--- src/rtl/display_scan_mux3_pkg.sv ---
// Shared types and constants for the 3-digit 7-segment scan multiplexer.
package display_scan_mux3_pkg;

  typedef logic [6:0] seg7_t;

  // Scan order: units first, then tens, then hundreds.
  typedef enum logic [1:0] {
    DIG_U = 2'd0,
    DIG_T = 2'd1,
    DIG_H = 2'd2
  } digit_e;

  localparam seg7_t SEG_ZERO = 7'b0111111;
  localparam seg7_t SEG_OFF  = 7'h00;

  // Next digit in the scan sequence; the unused encoding recovers to units.
  function automatic digit_e next_digit(input digit_e d);
    case (d)
      DIG_U:   return DIG_T;
      DIG_T:   return DIG_H;
      default: return DIG_U;
    endcase
  endfunction

endpackage

--- src/rtl/display_scan_mux3_if.sv ---
// Segment-pattern inputs and display-drive outputs of the scan multiplexer.
interface display_scan_mux3_if;
  import display_scan_mux3_pkg::*;

  seg7_t      seg_centenas_in;
  seg7_t      seg_decenas_in;
  seg7_t      seg_unidades_in;
  logic       blank_lz;
  seg7_t      seg_out;
  logic [2:0] an_out;
  logic       frame_start;

  // Upstream decoder side: supplies patterns, observes the display drive.
  modport master (
    output seg_centenas_in, seg_decenas_in, seg_unidades_in, blank_lz,
    input  seg_out, an_out, frame_start
  );

  // Multiplexer side.
  modport slave (
    input  seg_centenas_in, seg_decenas_in, seg_unidades_in, blank_lz,
    output seg_out, an_out, frame_start
  );
endinterface

--- src/rtl/display_scan_mux3_refresh_prescaler.sv ---
// Free-running slot counter 0..DIV-1 with a wrap indication on the last count.
module refresh_prescaler #(
  parameter int DIV = 50000,
  localparam int CW = $clog2(DIV)
) (
  input  logic          clk,
  input  logic          reset,
  output logic [CW-1:0] cnt,
  output logic          wrap
);

  localparam logic [CW-1:0] LAST = CW'(DIV - 1);

  logic [CW-1:0] cnt_reg;

  // Count up and return to zero after the last count of the slot.
  always_ff @(posedge clk or negedge reset) begin
    if (!reset) begin
      cnt_reg <= '0;
    end else if (cnt_reg == LAST) begin
      cnt_reg <= '0;
    end else begin
      cnt_reg <= cnt_reg + 1'b1;
    end
  end

  assign cnt  = cnt_reg;
  assign wrap = (cnt_reg == LAST);

endmodule

--- src/rtl/display_scan_mux3.sv ---
// Time-multiplexed driver for a 3-digit common-anode 7-segment display with
// ghosting blanks, frame-coherent snapshots and leading-zero blanking.
module display_scan_mux3
  import display_scan_mux3_pkg::*;
#(
  parameter int REFRESH_DIV    = 50000,
  parameter int BLANK_CYCLES   = 500,
  parameter int SEG_ACTIVE_LOW = 1,
  parameter int AN_ACTIVE_LOW  = 1
) (
  input  logic                 clk,
  input  logic                 reset,
  display_scan_mux3_if.slave   bus
);

  localparam int CW = $clog2(REFRESH_DIV);
  localparam seg7_t      SEG_IDLE = (SEG_ACTIVE_LOW != 0) ? 7'h7F : 7'h00;
  localparam logic [2:0] AN_IDLE  = (AN_ACTIVE_LOW != 0) ? 3'b111 : 3'b000;

  logic [CW-1:0] div_cnt;
  logic          div_wrap;

  refresh_prescaler #(.DIV(REFRESH_DIV)) u_prescaler (
    .clk   (clk),
    .reset (reset),
    .cnt   (div_cnt),
    .wrap  (div_wrap)
  );

  digit_e     digit_reg;
  seg7_t      cent_s_reg, dec_s_reg, unid_s_reg;
  logic       blank_lz_s_reg;
  seg7_t      cent_s_next, dec_s_next, unid_s_next;
  logic       blank_lz_s_next;
  logic       snap_now;
  logic       lz_h, lz_t;
  logic       in_blank;
  logic [2:0] digit_en;
  logic [2:0] an_lit;
  seg7_t      seg_pick, seg_lit;
  seg7_t      seg_out_reg;
  logic [2:0] an_out_reg;
  logic       frame_start_reg;

  assign snap_now = (div_cnt == '0) && (digit_reg == DIG_U);

  // Advance to the next digit each time the slot counter wraps.
  always_ff @(posedge clk or negedge reset) begin
    if (!reset) begin
      digit_reg <= DIG_U;
    end else if (div_wrap) begin
      digit_reg <= next_digit(digit_reg);
    end
  end

  // Capture all three patterns together at the start of each frame.
  always_ff @(posedge clk or negedge reset) begin
    if (!reset) begin
      cent_s_reg     <= SEG_OFF;
      dec_s_reg      <= SEG_OFF;
      unid_s_reg     <= SEG_OFF;
      blank_lz_s_reg <= 1'b0;
    end else if (snap_now) begin
      cent_s_reg     <= bus.seg_centenas_in;
      dec_s_reg      <= bus.seg_decenas_in;
      unid_s_reg     <= bus.seg_unidades_in;
      blank_lz_s_reg <= bus.blank_lz;
    end
  end

  // The output register reads the snapshot being loaded on the same edge, so
  // the first cycle of a frame never shows the previous frame's pattern.
  always_comb begin
    cent_s_next     = snap_now ? bus.seg_centenas_in : cent_s_reg;
    dec_s_next      = snap_now ? bus.seg_decenas_in  : dec_s_reg;
    unid_s_next     = snap_now ? bus.seg_unidades_in : unid_s_reg;
    blank_lz_s_next = snap_now ? bus.blank_lz        : blank_lz_s_reg;
  end

  assign lz_h     = blank_lz_s_next && (cent_s_next == SEG_ZERO);
  assign lz_t     = lz_h && (dec_s_next == SEG_ZERO);
  assign digit_en = {~lz_h, ~lz_t, 1'b1};

  if (BLANK_CYCLES == 0) begin : g_no_gap
    assign in_blank = 1'b0;
  end else begin : g_gap
    localparam logic [CW-1:0] BLANK_LIM = CW'(BLANK_CYCLES);
    assign in_blank = (div_cnt < BLANK_LIM);
  end

  for (genvar gi = 0; gi < 3; gi++) begin : g_an
    assign an_lit[gi] = !in_blank && (int'(digit_reg) == gi) && digit_en[gi];
  end

  // Select the current digit's pattern; dark whenever no anode is enabled.
  always_comb begin
    seg_pick = SEG_OFF;
    case (digit_reg)
      DIG_U:   seg_pick = unid_s_next;
      DIG_T:   seg_pick = dec_s_next;
      DIG_H:   seg_pick = cent_s_next;
      default: seg_pick = SEG_OFF;
    endcase
    seg_lit = (|an_lit) ? seg_pick : SEG_OFF;
  end

  // Register the drive outputs, applying the board polarity only here.
  always_ff @(posedge clk or negedge reset) begin
    if (!reset) begin
      seg_out_reg     <= SEG_IDLE;
      an_out_reg      <= AN_IDLE;
      frame_start_reg <= 1'b0;
    end else begin
      seg_out_reg     <= (SEG_ACTIVE_LOW != 0) ? ~seg_lit : seg_lit;
      an_out_reg      <= (AN_ACTIVE_LOW != 0) ? ~an_lit : an_lit;
      frame_start_reg <= snap_now;
    end
  end

  assign bus.seg_out     = seg_out_reg;
  assign bus.an_out      = an_out_reg;
  assign bus.frame_start = frame_start_reg;

endmodule
--- src/flat_wrapper.sv ---
// flat-port wrapper written by rule: the top's interface ports become plain ports
module display_scan_mux3_flat import display_scan_mux3_pkg::*;
#(
  parameter int REFRESH_DIV    = 50000,
  parameter int BLANK_CYCLES   = 500,
  parameter int SEG_ACTIVE_LOW = 1,
  parameter int AN_ACTIVE_LOW  = 1
)
  (clk, reset, bus_seg_centenas_in, bus_seg_decenas_in, bus_seg_unidades_in, bus_blank_lz, bus_seg_out, bus_an_out, bus_frame_start);
  display_scan_mux3_if bus_i ();
  input  logic clk;
  input  logic reset;
  input wire logic [$bits(bus_i.seg_centenas_in)-1:0] bus_seg_centenas_in;
  input wire logic [$bits(bus_i.seg_decenas_in)-1:0] bus_seg_decenas_in;
  input wire logic [$bits(bus_i.seg_unidades_in)-1:0] bus_seg_unidades_in;
  input wire logic [$bits(bus_i.blank_lz)-1:0] bus_blank_lz;
  output wire logic [$bits(bus_i.seg_out)-1:0] bus_seg_out;
  output wire logic [$bits(bus_i.an_out)-1:0] bus_an_out;
  output wire logic [$bits(bus_i.frame_start)-1:0] bus_frame_start;
  assign bus_i.seg_centenas_in = bus_seg_centenas_in;
  assign bus_i.seg_decenas_in = bus_seg_decenas_in;
  assign bus_i.seg_unidades_in = bus_seg_unidades_in;
  assign bus_i.blank_lz = bus_blank_lz;
  assign bus_seg_out = bus_i.seg_out;
  assign bus_an_out = bus_i.an_out;
  assign bus_frame_start = bus_i.frame_start;
  display_scan_mux3 #(.REFRESH_DIV(REFRESH_DIV), .BLANK_CYCLES(BLANK_CYCLES), .SEG_ACTIVE_LOW(SEG_ACTIVE_LOW), .AN_ACTIVE_LOW(AN_ACTIVE_LOW)) u_core (.clk(clk), .reset(reset), .bus(bus_i));
endmodule
--- config.mk ---
export PLATFORM = ihp-sg13g2
export DESIGN_NAME = display_scan_mux3_flat
export DESIGN_NICKNAME = d
export VERILOG_FILES = /design/src/rtl/display_scan_mux3_pkg.sv /design/src/rtl/display_scan_mux3_if.sv /design/src/rtl/display_scan_mux3_refresh_prescaler.sv /design/src/rtl/display_scan_mux3.sv /design/src/flat_wrapper.sv
export SDC_FILE = /design/constraint.sdc
export NUM_CORES = 1
export LEC_CHECK = 0
export BUFFER_PORTS_ARGS = -buffer_cell sg13g2_buf_2
export CORE_MARGIN = 24
export CORE_UTILIZATION = 30
export CTS_CLUSTER_SIZE = 6
export DETAILED_ROUTE_END_ITERATION = 6
export PLACE_DENSITY = 0.51
export SLEW_MARGIN = 20
export SYNTH_ARGS = -nofsm -noshare
export SYNTH_HDL_FRONTEND = slang
export SYNTH_SLANG_ARGS = --single-unit
--- constraint.sdc ---
create_clock -name clk -period 1.4 [get_ports clk]
set_input_delay 0.28 -clock clk [delete_from_list [all_inputs] [get_ports clk]]
set_output_delay 0.28 -clock clk [all_outputs]
set_load 0.05 [all_outputs]
==> summary.txt, run 1 <==
Floorplan
  • I/O pin cnt: 35
  • Cell Rows: 32
  • Die span in x: 173.5 um
  • Area of the die: 30090 um^2
  • Tap Count: 0
  • Die height: 173.5 um
  • Initial Utilization: 31.17%
  • Core Box Area: 15150 um^2

Hold path
  • Hold Path Class: primary input to flop

CTS
  • CTS Root Cell: buf_4
  • Clk sinks: 51
  • Clock Path Buffers: 2
  • CTS H-tree depth: 3
  • CTS tree: done
  • Clk pin slew, worst setup/hold paths: 0.05 ns
  • CTS Buf Count: 9
  • Worst skew pair latency: 0.24 ns

Synth
  • Yosys reg bits: 51
  • Ys Warns: 1
  • Syn nets: 276
  • Synth area leader: dfrbpq_1
  • Synth top area share: 52.90%
  • Mapped Area: 4723 um^2
  • Avg Cell Area, Syn: 18.74 um^2
  • Syn Inst Count: 252
  • Synth cell types: 31
  • Top post-synthesis cells by area: dfrbpq_1, mux2_1, xnor2_1
  • Part of the Yosys area used for sequential elements: 52.90%

Critical path
  • CP startpoint kind: flop
  • Worst EP arrival: 1.39 ns
  • Worst-path fanout max: 5
  • Endpoint type of the worst setup path: flop
  • Crit Path Class: flop to flop
  • Worst EP required: 1.50 ns

Final layout
  • Post-layout util: 35.67%
  • Finished Cell Area: 5405 um^2
  • Multi-input logic area: 1950 um^2
  • ANT cells: 0
  • Layout area overhead: 14.44%
  • Max FFs per register: 16
  • Fillers: 989
  • Register area: 2500 um^2
  • Post-route insts no fill: 332
  • Fin nets: 353
  • Fraction of layout cells with a size suffix above 1: 19.58%

Place
  • Dpl cells: 314
  • PortBufs: 34
  • DP Area: 5195 um^2
  • Worst setup slack after placement: 0.01733 ns
  • Placer Congestion: 0.4982
  • HPWL after DPL: 6956 um

GRT
  • Number of global-route vias before repair: 2103
  • Initial antenna violation count: 0
  • Pin count of the biggest net entering global routing: 9
  • GRT overflow: 0
  • All-Layer GR Usage: 4.066%
  • First-pass GRT wire length: 13790 um

Routing
  • Drt pass-1 iters: 4
  • Starting DRT DRC Count: 56
  • Residual DRC count: 0
  • DR vias: 1957
  • Routed Metal2 length: 4954 um
  • WL/cell: 26.32 um
  • Metal3 wire length: 3654 um
  • Antenna Nets Post-Route: 0
  • Via density: 5.895
  • Drt total wl: 8739 um
  • WL Metal4: 129 um

STA
  • Setup Viol. Count Final: 0
  • Final setup margin: 0.1025 ns
  • Final Hold Violating Endpoints: 0
  • Worst Skew: 0.004227 ns
  • Hold slack: 0.2343 ns
  • Worst Max-Slew Pin Slew: 0.3579 ns
  • Max-fanout violation count: 0
  • Rel. slew slack: 85.73%
  • RSZ-0062 raised after global routing: yes
  • Final period util: 92.68%
  • Max Freq: 770.7 MHz
  • Fin. max-slew vios: 0
  • Tmin final: 1.297 ns

Job
  • MaxCap Viol Count: 0

Pwr
  • PwrDens: 488.3 nW/um^2
  • P_leak: 628.4 nW
  • Worst VDD drop: 5.724 mV

Status
  • Status: finished clean
==> final cells by class <==
class,instances,share of cell area (%)
Inverter,21,2.115
Clock buffer,9,2.417
Clock inverter,5,0.5035
Timing Repair Buffer,80,12.62
Sequential cell,51,46.26
Multi-Input combinational cell,166,36.09
==> stage by stage <==
step,setup TNS (ns),power [mW]
after global placement,0,2.089
after detailed placement,0,2.089
after global routing,-0.009879,2.721
after CTS,0,2.660
final,0,2.639
after floorplan,0,2.028
==> repair_timing <==
item	4_1_cts	5_1_grt
gates resized for setup	0	5
setup buffers	2	2
hold buffers	0	0
setup endpoints to repair	2	11
pin swaps	1	5
==> Yosys cell counts <==
master	n
buf_4	2
or2_1	14
buf_1	5
nor3_1	6
buf_8	3
o21ai_1	12
nand2_1	7
buf_2	4
nor2_1	12
nor3_2	1
inv_1	21
a21oi_1	13
or4_1	8
a221oi_1	6
nand3b_1	1
nand4_1	7
xor2_1	5
dfrbpq_1	51
nor2_2	2
a21oi_2	1
nor4_1	7
and4_1	3
mux2_1	17
or3_1	2
nor4_2	4
nand3_1	6
a21o_1	2
xnor2_1	9
and3_1	9
nor2b_1	10
and2_1	2
==> metal layers <==
metal   track usage [%]  vias up  part of all wire [%]
Metal1                -     1083                     -
Metal4                0        0                   1.5
Metal5                0        -                     0
Metal2            10.45      858                    57
Metal3            6.267       16                    42
==> layout by cell type, fill, tap and decap left out, types with 8 or more instances in the layout <==
master | Yosys | layout
dfrbpq_1 | 51 | 50
buf_2 | 4 | 43
buf_1 | 5 | 35
inv_1 | 21 | 26
mux2_1 | 17 | 17
or2_1 | 14 | 14
a21oi_1 | 13 | 13
nor2_1 | 12 | 12
o21ai_1 | 12 | 12
nor2b_1 | 10 | 10
buf_4 | 2 | 10
and3_1 | 9 | 9
xnor2_1 | 9 | 9
or4_1 | 8 | 8
==> final timing paths <==
kind / start / slack, ns / cells after the start / endpoint
max: u_core.digit_reg[0] / 0.10 / 6 / u_core.bus.seg_out[2]
min: bus_seg_centenas_in[6] / 0.23 / 2 / u_core.cent_s_reg[6]
max reg2reg: u_core.digit_reg[0] / 0.10 / 6 / u_core.bus.seg_out[2]
min reg2reg: u_core.u_prescaler.cnt[12] / 0.30 / 1 / u_core.u_prescaler.cnt[12]
max in group asynchronous: reset / 0.74 / 3 / u_core.cent_s_reg[3]
min in group asynchronous: reset / 0.29 / 1 / u_core.u_prescaler.cnt[1]
==> where the power goes <==
part	switching, mW	internal [mW]
combinational	0.0453	0.0456
sequential	0.0106	1.96
clock	0.329	0.248
total	0.385	2.25
==> worst max-delay path: stages, from the launching register on <==
cell	delay [ns]
dfrbpq_1	0.19
nor4_2	0.16
and4_2	0.26
buf_1	0.13
and3_1	0.16
o21ai_1	0.09
a221oi_1	0.15
==> cells by family (layout without fill, tap and decap cells) <==
family / Yosys count / after routing / synth area share, %
AO/OA/AOI/OAI: 34 / 34 / 7.491
XOR/XNOR: 14 / 14 / 4.303
buffers and inverters: 35 / 115 / 6.070
flip-flops: 51 / 51 / 52.90
multiplexers: 17 / 17 / 6.531
AND/OR/NAND/NOR: 101 / 101 / 22.70
(Power assumes the default switching activity.)
==> run 2, diff against run 1 <==
- CTS_BUF_LIST: default -> sg13g2_buf_8
- SYNTH_HIERARCHICAL: default -> 1
==> run 2 against run 1 <==
  * Hold slack gained 0.038 ns
  * Combinational power shrank 9.7%
  * Clock-buffer cell count is the same
  * Global-route usage grew 0.14 points
  * Core utilization shrank 0.23 points
  * Wire length grew 0.89%
  * Largest power group unchanged
  * Highest routed layer unchanged
==> summary.txt, run 2 <==
Status
  • Status: finished clean

CTS
  • Clk pin slew, worst setup/hold paths: 0.03 ns
  • Clock Path Buffers: 2
  • Hold Buf Count CTS: 0
  • Worst skew pair latency: 0.18 ns
  • CTS Root Cell: buf_8
  • Clk sinks: 51
  • CTS Buf Count: 9
  • CTS tree: done
  • CTS H-tree depth: 3

Pwr
  • Clock Power Share: 28.9%
  • PwrDens: 546.4 nW/um^2
  • Internal power: 2.494 mW
  • Comb power frac: 2.8%
  • Sw frac: 14.01%
  • P_sw: 0.4064 mW
  • Flop pwr share: 68.3%
  • P_leak: 626.5 nW
  • Overall power: 2.901 mW
  • Worst VDD drop: 7.128 mV

Routing
  • Drt total wl: 8817 um
  • Antenna Nets Post-Route: 0
  • Starting DRT DRC Count: 113
  • Residual DRC count: 0
  • Via density: 6.289
  • WL/cell: 27.13 um
  • DR vias: 2044
  • Drt pass-1 iters: 4

Floorplan
  • Die height: 172.2 um
  • Area of the die: 29650 um^2
  • Cell Rows: 32
  • Tap Count: 0
  • Die span in x: 172.2 um
  • Initial Utilization: 30.89%
  • Core Box Area: 14980 um^2
  • I/O pin cnt: 35

STA
  • Worst Max-Slew Pin Slew: 0.2507 ns
  • TNS Setup: 0 ns
  • Rel. slew slack: 90.00%
  • Final period util: 94.19%
  • Max-fanout violation count: 0
  • Hold slack: 0.2720 ns
  • Worst Skew: 0.005679 ns
  • Setup Viol. Count Final: 0
  • RSZ-0062 raised after global routing: no
  • Final Hold Violating Endpoints: 0
  • Tmin final: 1.319 ns
  • Fin. max-slew vios: 0
  • Max Freq: 758.3 MHz

Synth
  • Part of the Yosys area used for sequential elements: 54.00%
  • Synth cell types: 29
  • Ys Warns: 5
  • Yosys reg bits: 51
  • Synth top area share: 54.00%
  • Syn nets: 275
  • Mapped Area: 4627 um^2
  • Most common flop cell mapped by yosys: dfrbpq_1
  • Most frequent cell after synthesis: dfrbpq_1
  • Top post-synthesis cells by count: dfrbpq_1, nand2_1, inv_1
  • Synth area leader: dfrbpq_1
  • Syn Inst Count: 251
  • Avg Cell Area, Syn: 18.43 um^2
  • Top post-synthesis cells by area: dfrbpq_1, mux2_1, xnor2_1

Critical path
  • CP startpoint kind: flop
  • Crit Path Class: flop to flop
  • Endpoint type of the worst setup path: flop
  • RR Startpoint: u_core/u_prescaler/cnt[5]
  • Worst EP arrival: 1.35 ns
  • Reg2Reg Depth: 6
  • R2R Path End: u_core/bus.seg_out[5]
  • Worst EP required: 1.43 ns
  • R2R Setup Slk: 0.08 ns
  • Worst-path fanout max: 8
  • Critical Path End: u_core/bus.seg_out[5]
  • Crit path launch: u_core/u_prescaler/cnt[5]

Place
  • HPWL after DPL: 7079 um
  • DP Area: 5059 um^2
  • Placer Congestion: 0.4716
  • PortBufs: 34

GRT
  • Initial antenna violation count: 0
  • Pin count of the biggest net entering global routing: 9
  • All-Layer GR Usage: 4.203%
  • GRT overflow: 0
  • First-pass GRT wire length: 13920 um
  • Number of global-route vias before repair: 2204

Job
  • MaxCap Viol Count: 0

Final layout
  • Fin nets: 346
  • ANT cells: 0
  • Most common cell after layout, fill and taps aside: dfrbpq_1
  • Layout area overhead: 14.75%
  • Most frequent cells in the layout: dfrbpq_1, buf_2, buf_1
  • Post-layout util: 35.44%
  • Finished Cell Area: 5309 um^2
  • Max FFs per register: 16
  • Fraction of layout cells with a size suffix above 1: 17.23%
  • Fillers: 971

Hold path
  • Hold Path Class: primary input to flop
-- run 2: cell type report --
type | count | area, um^2 | area share (%)
clock buffer | 9 | 212.3 | 3.999
clock inverter | 5 | 27.22 | 0.5126
inverter | 18 | 97.98 | 1.846
multi-input combinational | 169 | 1865 | 35.13
sequential | 51 | 2498 | 47.06
timing repair buffer | 73 | 607.8 | 11.45
-- run 2: repair_timing --
action | CTS | global route
setup endpoints to repair | 0 | 6
setup buffers | 0 | 0
resized for setup | 0 | 3
-- run 2: worst min path at each step --
| stage | slack [ns] | startpoint | to | cells after the start |
|---|---|---|---|---|
| 2_1_floorplan | 0.28 | u_core/unid_s_reg[6] | u_core/unid_s_reg[6] | 2 |
| 3_3_place_gp | 0.29 | u_core/unid_s_reg[6] | u_core/unid_s_reg[6] | 2 |
| 3_5_place_dp | 0.30 | u_core/unid_s_reg[6] | u_core/unid_s_reg[6] | 2 |
| 4_1_cts | 0.26 | bus_seg_centenas_in[2] | u_core/cent_s_reg[2] | 3 |
| 5_1_grt | 0.25 | bus_seg_centenas_in[2] | u_core/cent_s_reg[2] | 3 |
| 6_report | 0.27 | bus_seg_centenas_in[2] | u_core/cent_s_reg[2] | 3 |
-- run 2: metal layers --
metal	share of wire, %	up-vias	track usage [%]	wire [um]
Metal5	0	-	0	0
Metal4	0.91	0	0.03075	80
Metal3	48	24	7.204	4241
Metal2	51	947	9.855	4494
Metal1	-	1073	-	-
-- run 2: worst max-delay path, stage by stage, from the launching register on --
cell and delay (ns):
dfrbpq_1 0.24, nor4_2 0.18, and4_1 0.22, buf_1 0.18, nand3_1 0.14, a21o_1 0.13
a22oi_1 0.09
-- run 2: power by group through the flow --
| stage | Sequential (mW) | Clock [mW] | Combinational [mW] |
|---|---|---|---|
| CTS | 1.98 | 0.862 | 0.0842 |
| global route | 1.98 | 0.918 | 0.0921 |
| global placement | 2.00 | 0 | 0.0832 |
| floorplan | 1.99 | 0 | 0.0290 |
| detailed placement | 2.00 | 0 | 0.0838 |
| finish | 1.98 | 0.838 | 0.0821 |
-- run 2: kinds of logic (layout without fill, tap and decap cells) --
logic type | count (synthesis) | count (layout) | share of synthesized area [%]
AOI/OAI and AO/OA | 38 | 38 | 8.152
xor gates and xnor gates | 15 | 15 | 4.706
buffers and inverters | 31 | 105 | 5.843
DFF | 51 | 51 | 54.00
muxes | 12 | 12 | 4.706
and+or+nand+nor | 104 | 104 | 22.59
-- run 2: per-stage QoR --
step | setup slack (ns) | instances
2_1_floorplan | 0.2103 | 251
3_3_place_gp | 0.08522 | 311
6_report | 0.08127 | 325
4_1_cts | 0.02852 | 325
3_5_place_dp | 0.03929 | 311
5_1_grt | 0.003118 | 325
==> run 3, diff against run 2 <==
- REMOVE_ABC_BUFFERS: default -> 1
==> run 3 against run 2 <==
  * Combinational power grew 5.1%
  * Clock power grew 2%
  * Register-to-register slack gained 0.02 ns
  * Clock skew shrank 0.0024 ns
  * Die area is the same
  * Largest power group unchanged
  * Highest routed layer unchanged
==> summary.txt, run 3 (same netlist as run 2, synthesis figures left out) <==
Critical path
  • CP startpoint kind: flop
  • Worst EP arrival: 1.36 ns
  • Worst-path fanout max: 8
  • R2R Setup Slk: 0.1 ns
  • Worst EP required: 1.46 ns
  • R2R Path End: u_core/bus.seg_out[6]
  • Reg2Reg Depth: 7
  • RR Startpoint: u_core/u_prescaler/cnt[1]
  • Crit Path Class: flop to flop
  • Endpoint type of the worst setup path: flop

STA
  • Max-fanout violation count: 0
  • Fin. max-slew vios: 0
  • Final setup margin: 0.09804 ns
  • Final period util: 93.00%
  • Final Hold Violating Endpoints: 0
  • Worst Max-Slew Pin Slew: 0.3112 ns
  • Rel. slew slack: 87.59%
  • RSZ-0062 raised after global routing: no
  • Setup Viol. Count Final: 0
  • TNS Setup: 0 ns
  • Tmin final: 1.302 ns
  • Max Freq: 768.1 MHz
  • Worst Skew: 0.003300 ns

GRT
  • First-pass GRT wire length: 14360 um
  • Number of global-route vias before repair: 2214
  • All-Layer GR Usage: 4.389%
  • Pin count of the biggest net entering global routing: 9
  • Initial antenna violation count: 0
  • GRT overflow: 0

Routing
  • Via density: 6.058
  • DR vias: 1999
  • Drt total wl: 9039 um
  • Routed Metal2 length: 4783 um
  • Metal3 wire length: 4192 um
  • WL Metal4: 63 um
  • Antenna Nets Post-Route: 0
  • Drt pass-1 iters: 4
  • Residual DRC count: 0
  • WL/cell: 27.39 um
  • Starting DRT DRC Count: 75

Final layout
  • Max FFs per register: 16
  • Most common cell after layout, fill and taps aside: dfrbpq_1
  • Most frequent cells in the layout: dfrbpq_1, buf_2, buf_1
  • ANT cells: 0
  • Layout area overhead: 15.69%
  • Post-route insts no fill: 330
  • Post-layout util: 35.73%
  • Fillers: 996
  • Fin nets: 351
  • Fraction of layout cells with a size suffix above 1: 18.18%
  • Multi-input logic area: 1865 um^2
  • Register area: 2502 um^2

CTS
  • CTS tree: done
  • Clock Path Buffers: 2
  • Clk sinks: 51
  • CTS H-tree depth: 3
  • CTS Root Cell: buf_8
  • Worst skew pair latency: 0.18 ns
  • CTS Buf Count: 9
  • Clk pin slew, worst setup/hold paths: 0.03 ns

Status
  • Status: finished clean

Place
  • PortBufs: 34
  • Worst setup slack after placement: 0.06964 ns
  • HPWL after DPL: 7066 um
  • Dpl cells: 313
  • Placer Congestion: 0.4741

Pwr
  • Overall power: 2.918 mW
  • PwrDens: 545.2 nW/um^2
  • P_leak: 619.4 nW
  • Worst VDD drop: 4.850 mV

Floorplan
  • Tap Count: 0
  • Core Box Area: 14980 um^2
  • I/O pin cnt: 35
  • Die height: 172.2 um
  • Cell Rows: 32
  • Initial Utilization: 30.89%
  • Area of the die: 29650 um^2
  • Die span in x: 172.2 um

Job
  • MaxCap Viol Count: 0

Hold path
  • Hold path start: bus_seg_centenas_in[2]
  • Hold depth: 3
  • Worst Hold Endpoint: u_core/cent_s_reg[2]
  • Hold Path Class: primary input to flop
## run 3: per-layer routing
metal | share of wire, % | vias up | track usage (%)
Metal1 | - | 1080 | -
Metal2 | 53 | 907 | 10.79
Metal3 | 46 | 12 | 7.157
Metal4 | 0.70 | 0 | 0
Metal5 | 0 | - | 0
## run 3: power by group
part,switching (mW),internal [mW]
combinational,0.0433,0.0429
sequential,0.0105,1.97
clock,0.368,0.484
## run 3: final cells by class
class                   count  area share, %
flip-flops and latches     51          46.75
multi-input cells         169          34.85
repair buffers             78          12.10
clock buffers               9          3.966
inverters                  18          1.831
clock inverters             5         0.5085
## run 3: critical path, cell delays in order (launching register included)
cell,delay [ns]
dfrbpq_1,0.22
nor4_2,0.17
nand4_1,0.17
buf_2,0.15
buf_2,0.13
o21ai_1,0.13
and3_1,0.15
o21ai_1,0.07
## run 3: worst max-delay path by stage
stage | startpoint | endpoint | slack [ns] | cells past startpoint
2_1_floorplan | u_core/digit_reg[1] | u_core/blank_lz_s_reg | -0.29 | 4
3_3_place_gp | u_core/u_prescaler/cnt[11] | u_core/bus.seg_out[6] | 0.07 | 7
3_5_place_dp | u_core/u_prescaler/cnt[11] | u_core/bus.seg_out[6] | 0.07 | 7
4_1_cts | u_core/u_prescaler/cnt[11] | u_core/bus.seg_out[6] | 0.06 | 7
5_1_grt | u_core/u_prescaler/cnt[1] | u_core/bus.seg_out[6] | 0.008 | 7
6_report | u_core/u_prescaler/cnt[1] | u_core/bus.seg_out[6] | 0.1 | 7
## run 3: timing repair
item,4_1_cts,5_1_grt
hold buffers,0,0
gates resized for setup,0,3
setup endpoints to repair,0,18
endpoints found under the hold margin,0,0
setup buffers,0,3
## run 3: stage by stage
step	cell area [um^2]	hold slack, ns
global placement	5080	0.2826
detailed placement	5080	0.2644
finish	5352	0.2667
floorplan	4454	0.2766
global route	5352	0.2586
CTS	5320	0.2561
